### src/rtl/hsid_sq_df_acc_pkg.sv
// Shared widths and state encoding for the squared-difference accumulator.
package hsid_pkg;

  localparam int HSID_DATA_WIDTH = 16;
  localparam int HSID_MAX_VLEN   = 256;
  localparam int HSID_VLEN_WIDTH = $clog2(HSID_MAX_VLEN) + 1;
  localparam int HSID_ACC_WIDTH  = 2 * HSID_DATA_WIDTH + $clog2(HSID_MAX_VLEN);

  typedef enum logic [1:0] {
    IDLE,
    ACC,
    DONE
  } hsid_acc_state_t;

endpackage

### src/rtl/hsid_sq_df_acc_if.sv
// Sample stream in, vector sum out, plus start/length control and status.
interface hsid_sq_df_acc_if
  import hsid_pkg::*;
#(
  parameter int DATA_WIDTH = HSID_DATA_WIDTH,
  parameter int MAX_VLEN   = HSID_MAX_VLEN
);

  localparam int VLEN_WIDTH = $clog2(MAX_VLEN) + 1;
  localparam int ACC_WIDTH  = 2 * DATA_WIDTH + $clog2(MAX_VLEN);

  logic                    start;
  logic [VLEN_WIDTH-1:0]   vlen;
  logic [2*DATA_WIDTH-1:0] sq_df_in;
  logic                    in_valid;
  logic                    in_ready;
  logic [ACC_WIDTH-1:0]    acc_out;
  logic                    acc_valid;
  logic                    out_ready;
  logic                    busy;
  logic                    error;

  modport master (
    output start, vlen, sq_df_in, in_valid, out_ready,
    input  in_ready, acc_out, acc_valid, busy, error
  );

  modport slave (
    input  start, vlen, sq_df_in, in_valid, out_ready,
    output in_ready, acc_out, acc_valid, busy, error
  );

endinterface

### src/rtl/hsid_sq_df_acc.sv
// Accumulates vlen squared-difference beats into one sum per pixel pair.
// state | meaning
// IDLE  | waiting for start with a legal vlen
// ACC   | accepting beats, summing into acc
// DONE  | result presented on acc_out until out_ready
module hsid_sq_df_acc
  import hsid_pkg::*;
#(
  parameter int DATA_WIDTH = HSID_DATA_WIDTH,
  parameter int MAX_VLEN   = HSID_MAX_VLEN
) (
  input logic              clk,
  input logic              rst,
  hsid_sq_df_acc_if.slave  bus
);

  localparam int VLEN_WIDTH = $clog2(MAX_VLEN) + 1;
  localparam int ACC_WIDTH  = 2 * DATA_WIDTH + $clog2(MAX_VLEN);

  hsid_acc_state_t       state;
  logic [ACC_WIDTH-1:0]  acc;
  logic [ACC_WIDTH-1:0]  acc_sum;
  logic [ACC_WIDTH-1:0]  acc_out_q;
  logic [VLEN_WIDTH-1:0] count;
  logic [VLEN_WIDTH-1:0] vlen_q;
  logic                  in_ready_q;
  logic                  acc_valid_q;
  logic                  busy_q;
  logic                  error_q;
  logic                  beat;
  logic                  last_beat;
  logic                  vlen_ok;
  logic                  take_start;

  // in_ready is a registered copy of (state == ACC), so beat acceptance
  // never depends combinationally on in_valid.
  always_comb begin
    acc_sum    = acc + ACC_WIDTH'(bus.sq_df_in);
    beat       = bus.in_valid && in_ready_q;
    last_beat  = beat && (count == (vlen_q - VLEN_WIDTH'(1)));
    vlen_ok    = (bus.vlen != '0) && (bus.vlen <= VLEN_WIDTH'(MAX_VLEN));
    take_start = bus.start &&
                 ((state == IDLE) || ((state == DONE) && bus.out_ready));
  end

  always_ff @(posedge clk or posedge rst) begin
    if (rst) begin
      state       <= IDLE;
      acc         <= '0;
      acc_out_q   <= '0;
      count       <= '0;
      vlen_q      <= '0;
      in_ready_q  <= 1'b0;
      acc_valid_q <= 1'b0;
      busy_q      <= 1'b0;
      error_q     <= 1'b0;
    end else begin
      error_q <= take_start && !vlen_ok;
      case (state)
        IDLE: begin
          if (take_start && vlen_ok) begin
            vlen_q     <= bus.vlen;
            acc        <= '0;
            count      <= '0;
            state      <= ACC;
            in_ready_q <= 1'b1;
            busy_q     <= 1'b1;
          end
        end
        ACC: begin
          if (last_beat) begin
            acc         <= acc_sum;
            acc_out_q   <= acc_sum;
            state       <= DONE;
            in_ready_q  <= 1'b0;
            acc_valid_q <= 1'b1;
          end else if (beat) begin
            acc   <= acc_sum;
            count <= count + VLEN_WIDTH'(1);
          end
        end
        DONE: begin
          if (bus.out_ready) begin
            acc_valid_q <= 1'b0;
            // Back-to-back: a legal start in the handshake cycle skips IDLE.
            if (take_start && vlen_ok) begin
              vlen_q     <= bus.vlen;
              acc        <= '0;
              count      <= '0;
              state      <= ACC;
              in_ready_q <= 1'b1;
            end else begin
              state  <= IDLE;
              busy_q <= 1'b0;
            end
          end
        end
        default: begin
          state       <= IDLE;
          in_ready_q  <= 1'b0;
          acc_valid_q <= 1'b0;
          busy_q      <= 1'b0;
        end
      endcase
    end
  end

  assign bus.in_ready  = in_ready_q;
  assign bus.acc_out   = acc_out_q;
  assign bus.acc_valid = acc_valid_q;
  assign bus.busy      = busy_q;
  assign bus.error     = error_q;

endmodule

### src/flat_wrapper.sv
// flat-port wrapper written by rule: the top's interface ports become plain ports
module hsid_sq_df_acc_flat import hsid_pkg::*;
#(
  parameter int DATA_WIDTH = HSID_DATA_WIDTH,
  parameter int MAX_VLEN   = HSID_MAX_VLEN
)
  (clk, rst, bus_start, bus_vlen, bus_sq_df_in, bus_in_valid, bus_out_ready, bus_in_ready, bus_acc_out, bus_acc_valid, bus_busy, bus_error);
  hsid_sq_df_acc_if #(.DATA_WIDTH(DATA_WIDTH), .MAX_VLEN(MAX_VLEN)) bus_i ();
  input logic clk;
  input logic rst;
  input wire logic [$bits(bus_i.start)-1:0] bus_start;
  input wire logic [$bits(bus_i.vlen)-1:0] bus_vlen;
  input wire logic [$bits(bus_i.sq_df_in)-1:0] bus_sq_df_in;
  input wire logic [$bits(bus_i.in_valid)-1:0] bus_in_valid;
  input wire logic [$bits(bus_i.out_ready)-1:0] bus_out_ready;
  output wire logic [$bits(bus_i.in_ready)-1:0] bus_in_ready;
  output wire logic [$bits(bus_i.acc_out)-1:0] bus_acc_out;
  output wire logic [$bits(bus_i.acc_valid)-1:0] bus_acc_valid;
  output wire logic [$bits(bus_i.busy)-1:0] bus_busy;
  output wire logic [$bits(bus_i.error)-1:0] bus_error;
  assign bus_i.start = bus_start;
  assign bus_i.vlen = bus_vlen;
  assign bus_i.sq_df_in = bus_sq_df_in;
  assign bus_i.in_valid = bus_in_valid;
  assign bus_i.out_ready = bus_out_ready;
  assign bus_in_ready = bus_i.in_ready;
  assign bus_acc_out = bus_i.acc_out;
  assign bus_acc_valid = bus_i.acc_valid;
  assign bus_busy = bus_i.busy;
  assign bus_error = bus_i.error;
  hsid_sq_df_acc #(.DATA_WIDTH(DATA_WIDTH), .MAX_VLEN(MAX_VLEN)) u_core (.clk(clk), .rst(rst), .bus(bus_i));
endmodule
### config.mk
export PLATFORM = asap7
export DESIGN_NAME = hsid_sq_df_acc_flat
export DESIGN_NICKNAME = d
export VERILOG_FILES = /design/src/rtl/hsid_sq_df_acc_pkg.sv /design/src/rtl/hsid_sq_df_acc_if.sv /design/src/rtl/hsid_sq_df_acc.sv /design/src/flat_wrapper.sv
export SDC_FILE = /design/constraint.sdc
export NUM_CORES = 1
export LEC_CHECK = 0
export BUFFER_PORTS_ARGS = -buffer_cell BUFx2_ASAP7_75t_R
export CAP_MARGIN = 25
export CORE_MARGIN = 1
export CORE_UTILIZATION = 65
export CORNER = TC
export DETAILED_ROUTE_END_ITERATION = 8
export GPL_ROUTABILITY_DRIVEN = 0
export PLACE_DENSITY = 0.92
export REMOVE_ABC_BUFFERS = 1
export SLEW_MARGIN = 30
export SYNTH_ARGS = -nofsm -noshare
export SYNTH_HDL_FRONTEND = slang
export SYNTH_SLANG_ARGS = --single-unit
### constraint.sdc
# times in ps, capacitances in fF
create_clock -name clk -period 685 [get_ports clk]
set_input_delay 68.5 -clock clk [delete_from_list [all_inputs] [get_ports clk]]
set_output_delay 68.5 -clock clk [all_outputs]
set_load 0.5 [all_outputs]
==> out/qor.log, run 1 <==
[run_status] outcome finished, final reports clean
[sta] post-route worst hold slack 17.13 ps
[global_routing] Remaining Overflow, GRT 0
[logic_synthesis] total of flip-flops plus latches after synthesis 104
[run] number of violations of the max-capacitance limit 0
[setup_path] classification of the worst setup path register to register
[sta] Max Fclk 2114 MHz
[detailed_routing] number of violations reported at the end of detailed-routing iteration 0 208
[pwr] Pleak 95.69 nW
[sta] final setup skew 5.890 ps
[setup_path] sort of element at the end of the critical path register
[floorplanning] initial standard-cell utilization of the core 0.6567
[detailed_routing] drt wl/cell 2.044 um
[place] number of instances in the placed design 1137
[detailed_routing] number of vias per cell after detailed routing 7.527
[logic_synthesis] biggest area consumer among synthesized cells DFFASRHQNx1_ASAP7_75t_R
[logic_synthesis] count of warnings emitted by yosys 1
[logic_synthesis] Synth cell types 44
[pwr] power consumption 1.063 mW
[clock_network] maximum level of the CTS H-tree 3
[global_routing] wire length of the first global-routing pass 3756 um
[pwr] power density normalized to cell area 8236 nW/um^2
[place] Buffers on Ports 89
[setup_path] cell chain of the critical path XNOR2x2 > INVx1 > AND5x1 > OR3x1 > AND4x2 > NAND2x1 > BUFx3 > AND2x2 > AO21x1
[floorplanning] die area 234.9 sq um
[global_routing] overall routing resource usage 0.1244
[clock_network] clock-pin slew of the registers on the worst-case setup and hold paths 32 ps
[setup_path] Worst setup SP type register
[floorplanning] horizontal extent of the die 15.33 um
[detailed_routing] post-route DRC violation count 0
[final_layout] count of fill cells added during filler insertion 896
[clock_network] TritonCTS clock tree built
[sta] worst slew pin tran 175.9 ps
[clock_network] number of buffers on the longest clock path 2
[setup_path] delay of the slowest cell on the worst path 86 ps
[detailed_routing] number of vias in the routed layout 8679
[logic_synthesis] dominant cells by area after synthesis DFFASRHQNx1_ASAP7_75t_R 34%, XNOR2x2_ASAP7_75t_R 8.2%, AO21x1_ASAP7_75t_R 7.6%
[logic_synthesis] leading cell types by count after synthesis 114 x INVx1_ASAP7_75t_R, 104 x DFFASRHQNx1_ASAP7_75t_R, 100 x AO21x1_ASAP7_75t_R, 77 x AND2x2_ASAP7_75t_R, 60 x AND3x1_ASAP7_75t_R
[floorplanning] number of placement rows 49
[logic_synthesis] most common cell in the synthesized netlist INVx1_ASAP7_75t_R
[clock_network] number of buffers inserted by post-CTS setup repair 0
[clock_network] hold buffer count at CTS 0
[logic_synthesis] ys async rst share 1.000
[sta] TNS Setup 0 ps
[logic_synthesis] synthesized instance count 875
[logic_synthesis] sequential element share of the synthesized area 0.3416
[sta] minimum period implied by the final worst setup slack 473.1 ps
[logic_synthesis] Primary FF master, synth DFFASRHQNx1_ASAP7_75t_R
[final_layout] final net count 1097
[final_layout] layout overhead on the synthesized area 11.86%
[place] cell area reported after detailed placement 127.2 sq um
[clock_network] CTS buffer count 9
[final_layout] final antenna diode count 0
[logic_synthesis] average cell area after synthesis 0.1319 sq um
[floorplanning] placeable core region 175.7 sq um
[setup_path] crit path buf inv count 2
[detailed_routing] routed wire length 2357 um
[sta] final number of max-transition violations 0
[global_routing] maximum number of pins on one net before global-route repair 59
[hold_path] Worst Hold Class input pin to register
[final_layout] non-filler instance count after layout 1153
[detailed_routing] detailed-router iteration count before antenna repair 4
[sta] RSZ-0062 raised after global routing false
[logic_synthesis] share of the synthesized area in the top cell type 0.3416
[clock_network] Clk Tree Root Cell BUFx4_ASAP7_75t_R
[global_routing] vias in the first global route 7833
[detailed_routing] remaining number of nets flagged by the antenna check after routing 0
[setup_path] Critical Path Slowest Stage Cell DFFASRHQNx1_ASAP7_75t_R
[setup_path] worst path arrival time 537 ps
[place] HPWL after detailed placement 1756 um
[floorplanning] die height 15.33 um
[sta] slew margin rel. 0.4502
[setup_path] critical path data required time 749 ps
[sta] post-route fraction of the period consumed by the critical path 0.6906
[clock_network] clock network latency to the later pin of the worst-skew pair 70 ps
[setup_path] largest delay contributor family on the critical path simple AND/OR/NAND/NOR gates
[sta] number of endpoints with negative hold slack in the final report 0
[final_layout] area of all placed cells without fillers 129.1 sq um
[final_layout] ratio of cells with drive above 1 in the final layout 0.3735
[logic_synthesis] area of the mapped netlist 115.4 sq um
[clock_network] number of cells upsized or downsized after cts 0
[setup_path] worst-path fanout max 19
[clock_network] CTS sink count 104
[floorplanning] top-level I/O count 90
[sta] final count of negative-setup-slack endpoints 0
[pwr] peak supply drop 2328 uV
==> per-stage QoR <==
stage	setup WS, ps	util
finish	211.9	0.7346
global route	196.4	0.7346
CTS	216.7	0.7346
detailed placement	221.6	0.7237
global placement	227.2	0.7221
floorplan	226.0	-
==> path summary, 6_finish.rpt <==
kind / start / endpoint / slack, ps / depth (start not counted)
max: u_core.count[3]$_DFFE_PP0P_ / u_core.bus.acc_out[18]$_DFFE_PP0P_ / 212 / 9
max reg2reg: u_core.count[3]$_DFFE_PP0P_ / u_core.bus.acc_out[18]$_DFFE_PP0P_ / 212 / 9
max in group asynchronous: rst / u_core.vlen_q[6]$_DFFE_PP0P_ / 507 / 3
min reg2reg: u_core.acc[10]$_DFFE_PP0P_ / u_core.acc[10]$_DFFE_PP0P_ / 65 / 1
min: bus_vlen[0] / u_core.vlen_q[0]$_DFFE_PP0P_ / 17 / 2
min in group asynchronous: rst / u_core.bus.acc_out[15]$_DFFE_PP0P_ / 36 / 2
==> routing by layer <==
metal,part of all wire,wire length [um],track usage,up-vias
M7,0,0,0,-
M3,0.50,1172,0.2512,702
M1,-,-,-,3251
M5,0.034,79,0.03577,0
M6,0,0,0,0
M2,0.33,781,0.2996,4649
M4,0.14,322,0.02225,77
==> sequential cells by signal (all words and copies together) (netlist names) <==
| signal | cells |
|---|---|
| u_core.acc | 40 |
| u_core.bus.acc_out | 40 |
| u_core.bus.acc_valid | 1 |
| u_core.bus.busy | 1 |
| u_core.bus.error | 1 |
| u_core.bus.in_ready | 1 |
| u_core.count | 9 |
| u_core.state | 2 |
| u_core.vlen_q | 9 |
==> final cells by class <==
class | instances | area [sq um] | share of cell area
clock buffers | 12 | 1.239 | 0.009599
clock inverters | 4 | 0.6707 | 0.005195
inverters | 115 | 5.074 | 0.03930
multi-input cells | 620 | 68.07 | 0.5273
flip-flops and latches | 104 | 39.42 | 0.3054
well taps | 98 | 2.858 | 0.02213
tie cells | 104 | 4.549 | 0.03523
repair buffers | 96 | 7.217 | 0.05590
==> kinds of logic after synthesis <==
group                      count (synthesis)  synth area share
AOI/OAI and AO/OA                        243            0.2318
xor gates and xnor gates                  78            0.1084
adders and majority gates                 16           0.01882
buffers and inverters                    150           0.06822
DFF                                      104            0.3416
other                                      1         0.0003790
and+or+nand+nor                          283            0.2308
==> power breakdown <==
group          switching [mW]  internal, mW  leakage (nW)
registers              0.0616         0.219          16.5
logic                   0.330         0.351          77.1
clock network          0.0650        0.0358          2.04
==> layout by cell type, fill, tap and decap left out, types with 33 or more instances in the layout <==
| master | n |
|---|---|
| OR3x1_ASAP7_75t_R | 33 |
| TIEHIx1_ASAP7_75t_R | 104 |
| AND3x1_ASAP7_75t_R | 60 |
| XNOR2x2_ASAP7_75t_R | 59 |
| INVx1_ASAP7_75t_R | 113 |
| BUFx2_ASAP7_75t_R | 91 |
| OA21x2_ASAP7_75t_R | 39 |
| DFFASRHQNx1_ASAP7_75t_R | 104 |
| AND2x2_ASAP7_75t_R | 77 |
| AO21x1_ASAP7_75t_R | 100 |
Power figures use the tool's default switching activity.
==> run 2, diff against run 1 <==
- CORE_UTILIZATION: 65 -> 60
- PLACE_DENSITY: 0.92 -> 0.86
- clock period: 685 -> 480 ps (I/O delays scaled with it)
==> out/qor.log, run 2 (synthesized netlist as in run 1, its figures left out) <==
[run_status] outcome finished, final reports clean [unchanged]
[sta] post-route fraction of the period consumed by the critical path 0.8996 [was 0.6906]
[final_layout] most used cells in the layout excluding fill and tap cells 113 x INVx1_ASAP7_75t_R, 104 x DFFASRHQNx1_ASAP7_75t_R, 104 x TIEHIx1_ASAP7_75t_R [unchanged]
[floorplanning] initial standard-cell utilization of the core 0.6063 [was 0.6567]
[pwr] Flop pwr share 0.262 [was 0.264]
[final_layout] non-filler instance count after layout 1170 [was 1153]
[setup_path] FF-to-FF setup slack 48 ps [was 212 ps]
[floorplanning] horizontal extent of the die 15.87 um [was 15.33 um]
[global_routing] vias in the first global route 7880 [was 7833]
[clock_network] TritonCTS clock tree built [unchanged]
[sta] fin worst setup slack 48.18 ps [was 211.9 ps]
[detailed_routing] number of violations reported at the end of detailed-routing iteration 0 285 [was 208]
[setup_path] sort of element at the end of the critical path register [unchanged]
[detailed_routing] number of vias per cell after detailed routing 7.494 [was 7.527]
[pwr] share of total power in the clock network 0.098 [was 0.095]
[place] number of instances in the placed design 1146 [was 1137]
[sta] post-route worst hold slack 6.566 ps [was 17.13 ps]
[clock_network] Clk Tree Root Cell BUFx4_ASAP7_75t_R [unchanged]
[clock_network] CTS buffer count 9 [unchanged]
[floorplanning] number of placement rows 51 [was 49]
[clock_network] clock-pin slew of the registers on the worst-case setup and hold paths 32 ps [about the same]
[setup_path] worst path arrival time 483 ps [was 537 ps]
[final_layout] layout overhead on the synthesized area 13.20% [was 11.86%]
[clock_network] CTS sink count 104 [unchanged]
[pwr] power consumption 1.527 mW [was 1.063 mW]
[global_routing] wire length of the first global-routing pass 3787 um [was 3756 um]
[sta] final number of max-transition violations 0 [unchanged]
[sta] TNS Setup 0 ps [unchanged]
[clock_network] clock network latency to the later pin of the worst-skew pair 69 ps [was 70 ps]
[sta] final count of negative-setup-slack endpoints 0 [unchanged]
[sta] final setup skew 5.203 ps [was 5.890 ps]
[final_layout] area of all placed cells without fillers 130.7 sq um [was 129.1 sq um]
[pwr] power density normalized to cell area 11680 nW/um^2 [was 8236 nW/um^2]
[sta] RSZ-0062 raised after global routing false [unchanged]
[clock_network] number of cells upsized or downsized after cts 0 [unchanged]
[setup_path] classification of the worst setup path register to register [unchanged]
[detailed_routing] number of vias in the routed layout 8768 [was 8679]
[floorplanning] die height 15.87 um [was 15.33 um]
[final_layout] ratio of cells with drive above 1 in the final layout 0.3811 [was 0.3735]
[detailed_routing] routed wire length 2377 um [was 2357 um]
[pwr] switching power of the nets 646.6 uW [was 456.5 uW]
[sta] Max Fclk 2316 MHz [was 2114 MHz]
[place] Buffers on Ports 89 [unchanged]
[pwr] combinational share of power 0.639 [was 0.641]
[pwr] Pleak 98.14 nW [was 95.69 nW]
[place] HPWL after detailed placement 1793 um [was 1756 um]
[detailed_routing] post-route DRC violation count 0 [unchanged]
[setup_path] worst-path fanout max 11 [was 19]
[final_layout] post-layout utilization of the core 0.6864 [was 0.7346]
[final_layout] most frequent standard cell in the layout excluding fill and tap cells INVx1_ASAP7_75t_R [unchanged]
[floorplanning] placeable core region 190.4 sq um [was 175.7 sq um]
[floorplanning] die area 251.8 sq um [was 234.9 sq um]
[pwr] peak supply drop 3167 uV [was 2328 uV]
[detailed_routing] remaining number of nets flagged by the antenna check after routing 0 [unchanged]
[pwr] internal power of the cells 879.8 uW [was 606.7 uW]
[place] cell area reported after detailed placement 128.2 sq um [was 127.2 sq um]
[global_routing] maximum number of pins on one net before global-route repair 43 [was 59]
[setup_path] delay of the slowest cell on the worst path 73 ps [was 86 ps]
[floorplanning] top-level I/O count 90 [unchanged]
[pwr] switching power share of the total 0.4236 [was 0.4293]
[sta] minimum period implied by the final worst setup slack 431.8 ps [was 473.1 ps]
[hold_path] Worst Hold Class input pin to asynchronous set/reset pin [was input pin to register]
[place] Placement Setup Slack 58.09 ps [was 221.6 ps]
[clock_network] number of buffers inserted by post-CTS setup repair 0 [unchanged]
[detailed_routing] detailed-router iteration count before antenna repair 4 [unchanged]
[setup_path] Critical Path Slowest Stage Cell DFFASRHQNx1_ASAP7_75t_R [unchanged]
[sta] worst slew pin tran 155.6 ps [was 175.9 ps]
[global_routing] overall routing resource usage 0.1162 [was 0.1244]
[sta] number of endpoints with negative hold slack in the final report 0 [unchanged]
[run] number of violations of the max-capacitance limit 0 [unchanged]
[final_layout] final antenna diode count 0 [unchanged]
[clock_network] maximum level of the CTS H-tree 3 [unchanged]
[global_routing] Remaining Overflow, GRT 0 [unchanged]
[final_layout] final net count 1111 [was 1097]
[detailed_routing] drt wl/cell 2.032 um [was 2.044 um]
[setup_path] Worst setup SP type register [unchanged]
[clock_network] number of buffers on the longest clock path 2 [unchanged]
[setup_path] critical path data required time 531 ps [was 749 ps]
[clock_network] hold buffer count at CTS 9 [was 0]
[setup_path] cell chain of the critical path INVx1 > AO211x2 > AND4x1 > AO21x1 > AOI211x1 > OAI21x1 > AO31x2 > AND3x1 > OA31x2 [was XNOR2x2 > INVx1 > AND5x1 > OR3x1 > AND4x2 > NAND2x1 > BUFx3 > AND2x2 > AO21x1]
[sta] slew margin rel. 0.5139 [was 0.4502]
run 2: metal layers:
| layer | GRT usage | vias up | wire length [um] |
|---|---|---|---|
| M1 | - | 3278 | - |
| M2 | 0.2755 | 4820 | 831 |
| M3 | 0.2422 | 590 | 1201 |
| M4 | 0.01711 | 80 | 262 |
| M5 | 0.03241 | 0 | 82 |
| M6 | 0 | 0 | 0 |
| M7 | 0 | - | 0 |
run 2: layout make-up:
class / instances / area [sq um]
inverters: 115 / 5.074
tie cells: 104 / 4.549
flip-flops and latches: 104 / 39.42
repair buffers: 110 / 8.777
fillers: 1018 / 59.71
clock buffers: 12 / 1.502
multi-input cells: 620 / 68.07
well taps: 102 / 2.974
clock inverters: 3 / 0.2770
run 2: path summary, 6_finish.rpt:
| check | startpoint | endpoint | cells after the start |
|---|---|---|---|
| max | u_core.acc[2]$_DFFE_PP0P_ | u_core.bus.acc_out[37]$_DFFE_PP0P_ | 9 |
| min | rst | u_core.bus.acc_out[18]$_DFFE_PP0P_ | 3 |
| max reg2reg | u_core.acc[2]$_DFFE_PP0P_ | u_core.bus.acc_out[37]$_DFFE_PP0P_ | 9 |
| min reg2reg | u_core.acc[10]$_DFFE_PP0P_ | u_core.acc[10]$_DFFE_PP0P_ | 1 |
| max in group asynchronous | rst | u_core.vlen_q[4]$_DFFE_PP0P_ | 5 |
| min in group clk | bus_sq_df_in[0] | u_core.acc[0]$_DFFE_PP0P_ | 3 |
run 2: power groups by stage:
| stage | clock (mW) | sequential, mW | combinational, mW |
|---|---|---|---|
| finish | 0.150 | 0.400 | 0.976 |
| global route | 0.158 | 0.407 | 1.01 |
| floorplan | 0 | 0.396 | 0.846 |
| detailed placement | 0 | 0.406 | 0.965 |
| CTS | 0.152 | 0.400 | 0.969 |
| global placement | 0 | 0.404 | 0.953 |
run 2: worst max-delay path: cells and delay by family (launching register included):
| kind | cells | cell delay (ps) |
|---|---|---|
| AOI/OAI and AO/OA | 6 | 231 |
| and+or+nand+nor | 2 | 75 |
| DFF | 1 | 73 |
| buffers and inverters | 1 | 31 |
==> run 3, diff against run 2 <==
- CELL_PAD_IN_SITES_DETAIL_PLACEMENT: not set -> 1
- CELL_PAD_IN_SITES_GLOBAL_PLACEMENT: not set -> 2
- CORE_UTILIZATION: 60 -> 40
- PLACE_DENSITY: 0.86 -> 0.87
==> out/qor.log, run 3 (synthesized netlist as in run 1, its figures left out) <==
[run_status] outcome finished, final reports clean [unchanged]
[global_routing] vias in the first global route 8227 [was 7880]
[clock_network] clock-pin slew of the registers on the worst-case setup and hold paths 28 ps [was 32 ps]
[clock_network] number of cells upsized or downsized after cts 0 [unchanged]
[setup_path] startpoint of the worst register-to-register path u_core.acc[2]$_DFFE_PP0P_ [unchanged]
[pwr] Pleak 98.13 nW [was 98.14 nW]
[clock_network] number of buffers on the longest clock path 2 [unchanged]
[pwr] power density normalized to cell area 11610 nW/um^2 [was 11680 nW/um^2]
[detailed_routing] routed wire length 2682 um [was 2377 um]
[global_routing] wire length of the first global-routing pass 4209 um [was 3787 um]
[setup_path] cell chain of the critical path INVx1 > AO211x2 > AND4x1 > AO21x1 > AOI211x1 > OAI21x1 > AO31x2 > AND3x1 > OA31x2 [unchanged]
[global_routing] Remaining Overflow, GRT 0 [unchanged]
[setup_path] crit path buf inv count 1 [unchanged]
[floorplanning] number of placement rows 62 [was 51]
[sta] final setup skew 5.432 ps [was 5.203 ps]
[setup_path] worst reg-to-reg path cell count 9 [unchanged]
[detailed_routing] M2 Wirelength 1137 um [was 831 um]
[sta] number of endpoints with negative hold slack in the final report 0 [unchanged]
[setup_path] critical path data required time 533 ps [was 531 ps]
[floorplanning] initial standard-cell utilization of the core 0.4066 [was 0.6063]
[hold_path] Worst Hold Class input pin to register [was input pin to asynchronous set/reset pin]
[sta] RSZ-0062 raised after global routing false [unchanged]
[sta] minimum period implied by the final worst setup slack 434.2 ps [was 431.8 ps]
[sta] final count of negative-setup-slack endpoints 0 [unchanged]
[final_layout] layout overhead on the synthesized area 13.74% [was 13.20%]
[clock_network] CTS sink count 104 [unchanged]
[sta] post-route fraction of the period consumed by the critical path 0.9046 [was 0.8996]
[clock_network] Clk Tree Root Cell BUFx4_ASAP7_75t_R [unchanged]
[setup_path] FF-to-FF setup slack 46 ps [was 48 ps]
[pwr] peak supply drop 2987 uV [was 3167 uV]
[hold_path] sink of the worst hold path u_core.acc[0]$_DFFE_PP0P_
[floorplanning] top-level I/O count 90 [unchanged]
[sta] final number of max-transition violations 0 [unchanged]
[floorplanning] placeable core region 283.8 sq um [was 190.4 sq um]
[clock_network] TritonCTS clock tree built [unchanged]
[detailed_routing] number of violations reported at the end of detailed-routing iteration 0 218 [was 285]
[detailed_routing] detailed-router iteration count before antenna repair 4 [unchanged]
[hold_path] worst hold start bus_sq_df_in[0]
[setup_path] classification of the worst setup path register to register [unchanged]
[clock_network] CTS buffer count 9 [unchanged]
[clock_network] clock network latency to the later pin of the worst-skew pair 70 ps [was 69 ps]
[place] HPWL after detailed placement 1994 um [was 1793 um]
[setup_path] worst-path fanout max 11 [unchanged]
[final_layout] ratio of cells with drive above 1 in the final layout 0.3817 [was 0.3811]
[final_layout] most used cells in the layout excluding fill and tap cells 113 x INVx1_ASAP7_75t_R, 104 x DFFASRHQNx1_ASAP7_75t_R, 104 x TIEHIx1_ASAP7_75t_R [unchanged]
[final_layout] final net count 1112 [was 1111]
[setup_path] largest delay contributor family on the critical path compound AO/OA/AOI/OAI gates [unchanged]
[detailed_routing] number of vias in the routed layout 8637 [was 8768]
[setup_path] worst path arrival time 488 ps [was 483 ps]
[global_routing] maximum number of pins on one net before global-route repair 63 [was 43]
[final_layout] non-filler instance count after layout 1193 [was 1170]
[detailed_routing] M3 Wirelength 1295 um [was 1201 um]
[final_layout] most frequent standard cell in the layout excluding fill and tap cells INVx1_ASAP7_75t_R [unchanged]
[detailed_routing] remaining number of nets flagged by the antenna check after routing 0 [unchanged]
[detailed_routing] number of vias per cell after detailed routing 7.240 [was 7.494]
[run] number of violations of the max-capacitance limit 0 [unchanged]
[clock_network] maximum level of the CTS H-tree 3 [unchanged]
[place] Buffers on Ports 89 [unchanged]
[final_layout] final antenna diode count 0 [unchanged]
[setup_path] delay of the slowest cell on the worst path 73 ps [about the same]
[global_routing] overall routing resource usage 0.09114 [was 0.1162]
[sta] worst slew pin tran 179.8 ps [was 155.6 ps]
[floorplanning] horizontal extent of the die 18.99 um [was 15.87 um]
[floorplanning] die height 18.99 um [was 15.87 um]
[place] number of instances in the placed design 1166 [was 1146]
[sta] TNS Setup 0 ps [unchanged]
[setup_path] terminus of the critical flop-to-flop path u_core.bus.acc_out[37]$_DFFE_PP0P_ [unchanged]
[detailed_routing] post-route DRC violation count 0 [unchanged]
[detailed_routing] M4 wire len 177 um [was 262 um]
[floorplanning] die area 360.5 sq um [was 251.8 sq um]
[sta] Max Fclk 2303 MHz [was 2316 MHz]
[sta] slew margin rel. 0.4382 [was 0.5139]
[setup_path] Critical Path Slowest Stage Cell DFFASRHQNx1_ASAP7_75t_R [unchanged]
[hold_path] worst hold path depth 3
[setup_path] Worst setup SP type register [unchanged]
[setup_path] sort of element at the end of the critical path register [unchanged]
[detailed_routing] drt wl/cell 2.248 um [was 2.032 um]
[run 3: cell count changes in the layout (fill, tap and decap cells not counted)]
cell	previous run	this run
BUFx10_ASAP7_75t_R	2	1
BUFx2_ASAP7_75t_R	98	100
INVx5_ASAP7_75t_R	1	0
INVx4_ASAP7_75t_R	2	0
BUFx8_ASAP7_75t_R	1	2
INVx3_ASAP7_75t_R	1	3
[run 3: worst min-delay path: cells and delay by family]
kind            cells  cell delay [ps]
buf+inv             1               20
compound gates      2               30
[run 3: layout make-up]
| type | count | area (sq um) |
|---|---|---|
| fill | 1926 | 152.6 |
| multi-input combinational | 620 | 68.07 |
| sequential | 104 | 39.42 |
| timing repair buffer | 111 | 8.850 |
| inverter | 115 | 5.074 |
| tie | 104 | 4.549 |
| tap | 124 | 3.616 |
| clock buffer | 13 | 1.545 |
| clock inverter | 2 | 0.1458 |
[run 3: worst max path at each step]
| stage | start | endpoint | cells past startpoint |
|---|---|---|---|
| finish | u_core.acc[2]$_DFFE_PP0P_ | u_core.bus.acc_out[37]$_DFFE_PP0P_ | 9 |
| global route | u_core.acc[2]$_DFFE_PP0P_ | u_core.bus.acc_out[37]$_DFFE_PP0P_ | 9 |
| CTS | u_core.acc[2]$_DFFE_PP0P_ | u_core.bus.acc_out[37]$_DFFE_PP0P_ | 9 |
| detailed placement | u_core.acc[2]$_DFFE_PP0P_ | u_core.bus.acc_out[37]$_DFFE_PP0P_ | 9 |
| global placement | u_core.acc[2]$_DFFE_PP0P_ | u_core.bus.acc_out[37]$_DFFE_PP0P_ | 9 |
| floorplan | u_core.state[1]$_DFFE_PP0P_ | u_core.acc[33]$_DFFE_PP0P_ | 7 |
[run 3: timing repair]
item	4_1_cts	5_1_grt
setup buffers	0	0
hold buffers	8	2
hold endpoints to repair	8	7
[run 3: power by group]
| group | leakage, nW | switching (mW) | internal (mW) |
|---|---|---|---|
| Combinational | 79.5 | 0.475 | 0.503 |
| Clock | 2.08 | 0.0852 | 0.0603 |
| Sequential | 16.5 | 0.0867 | 0.313 |
[run 3: metrics by stage]
| step | utilization | worst slack, ps | hold WS, ps | total power [mW] | cell area, sq um |
|---|---|---|---|---|---|
| CTS | 0.4597 | 49.54 | 6.985 | 1.528 | 130.5 |
| finish | 0.4625 | 45.80 | 11.98 | 1.524 | 131.3 |
| floorplan | - | 20.99 | 58.67 | 1.242 | 117.1 |
| global route | 0.4625 | 29.08 | 5.337 | 1.591 | 131.3 |
| global placement | 0.4517 | 60.24 | 63.45 | 1.373 | 128.2 |
| detailed placement | 0.4517 | 53.72 | 64.89 | 1.381 | 128.2 |
[run 3: per-layer routing]
layer  vias to the layer above  share of wire  track usage
M7                           -              0            0
M6                           0              0            0
M5                           0          0.027      0.02559
M4                          62          0.066      0.01747
M3                         358           0.48       0.1822
M2                        4937           0.42       0.2203
M1                        3280              -            -
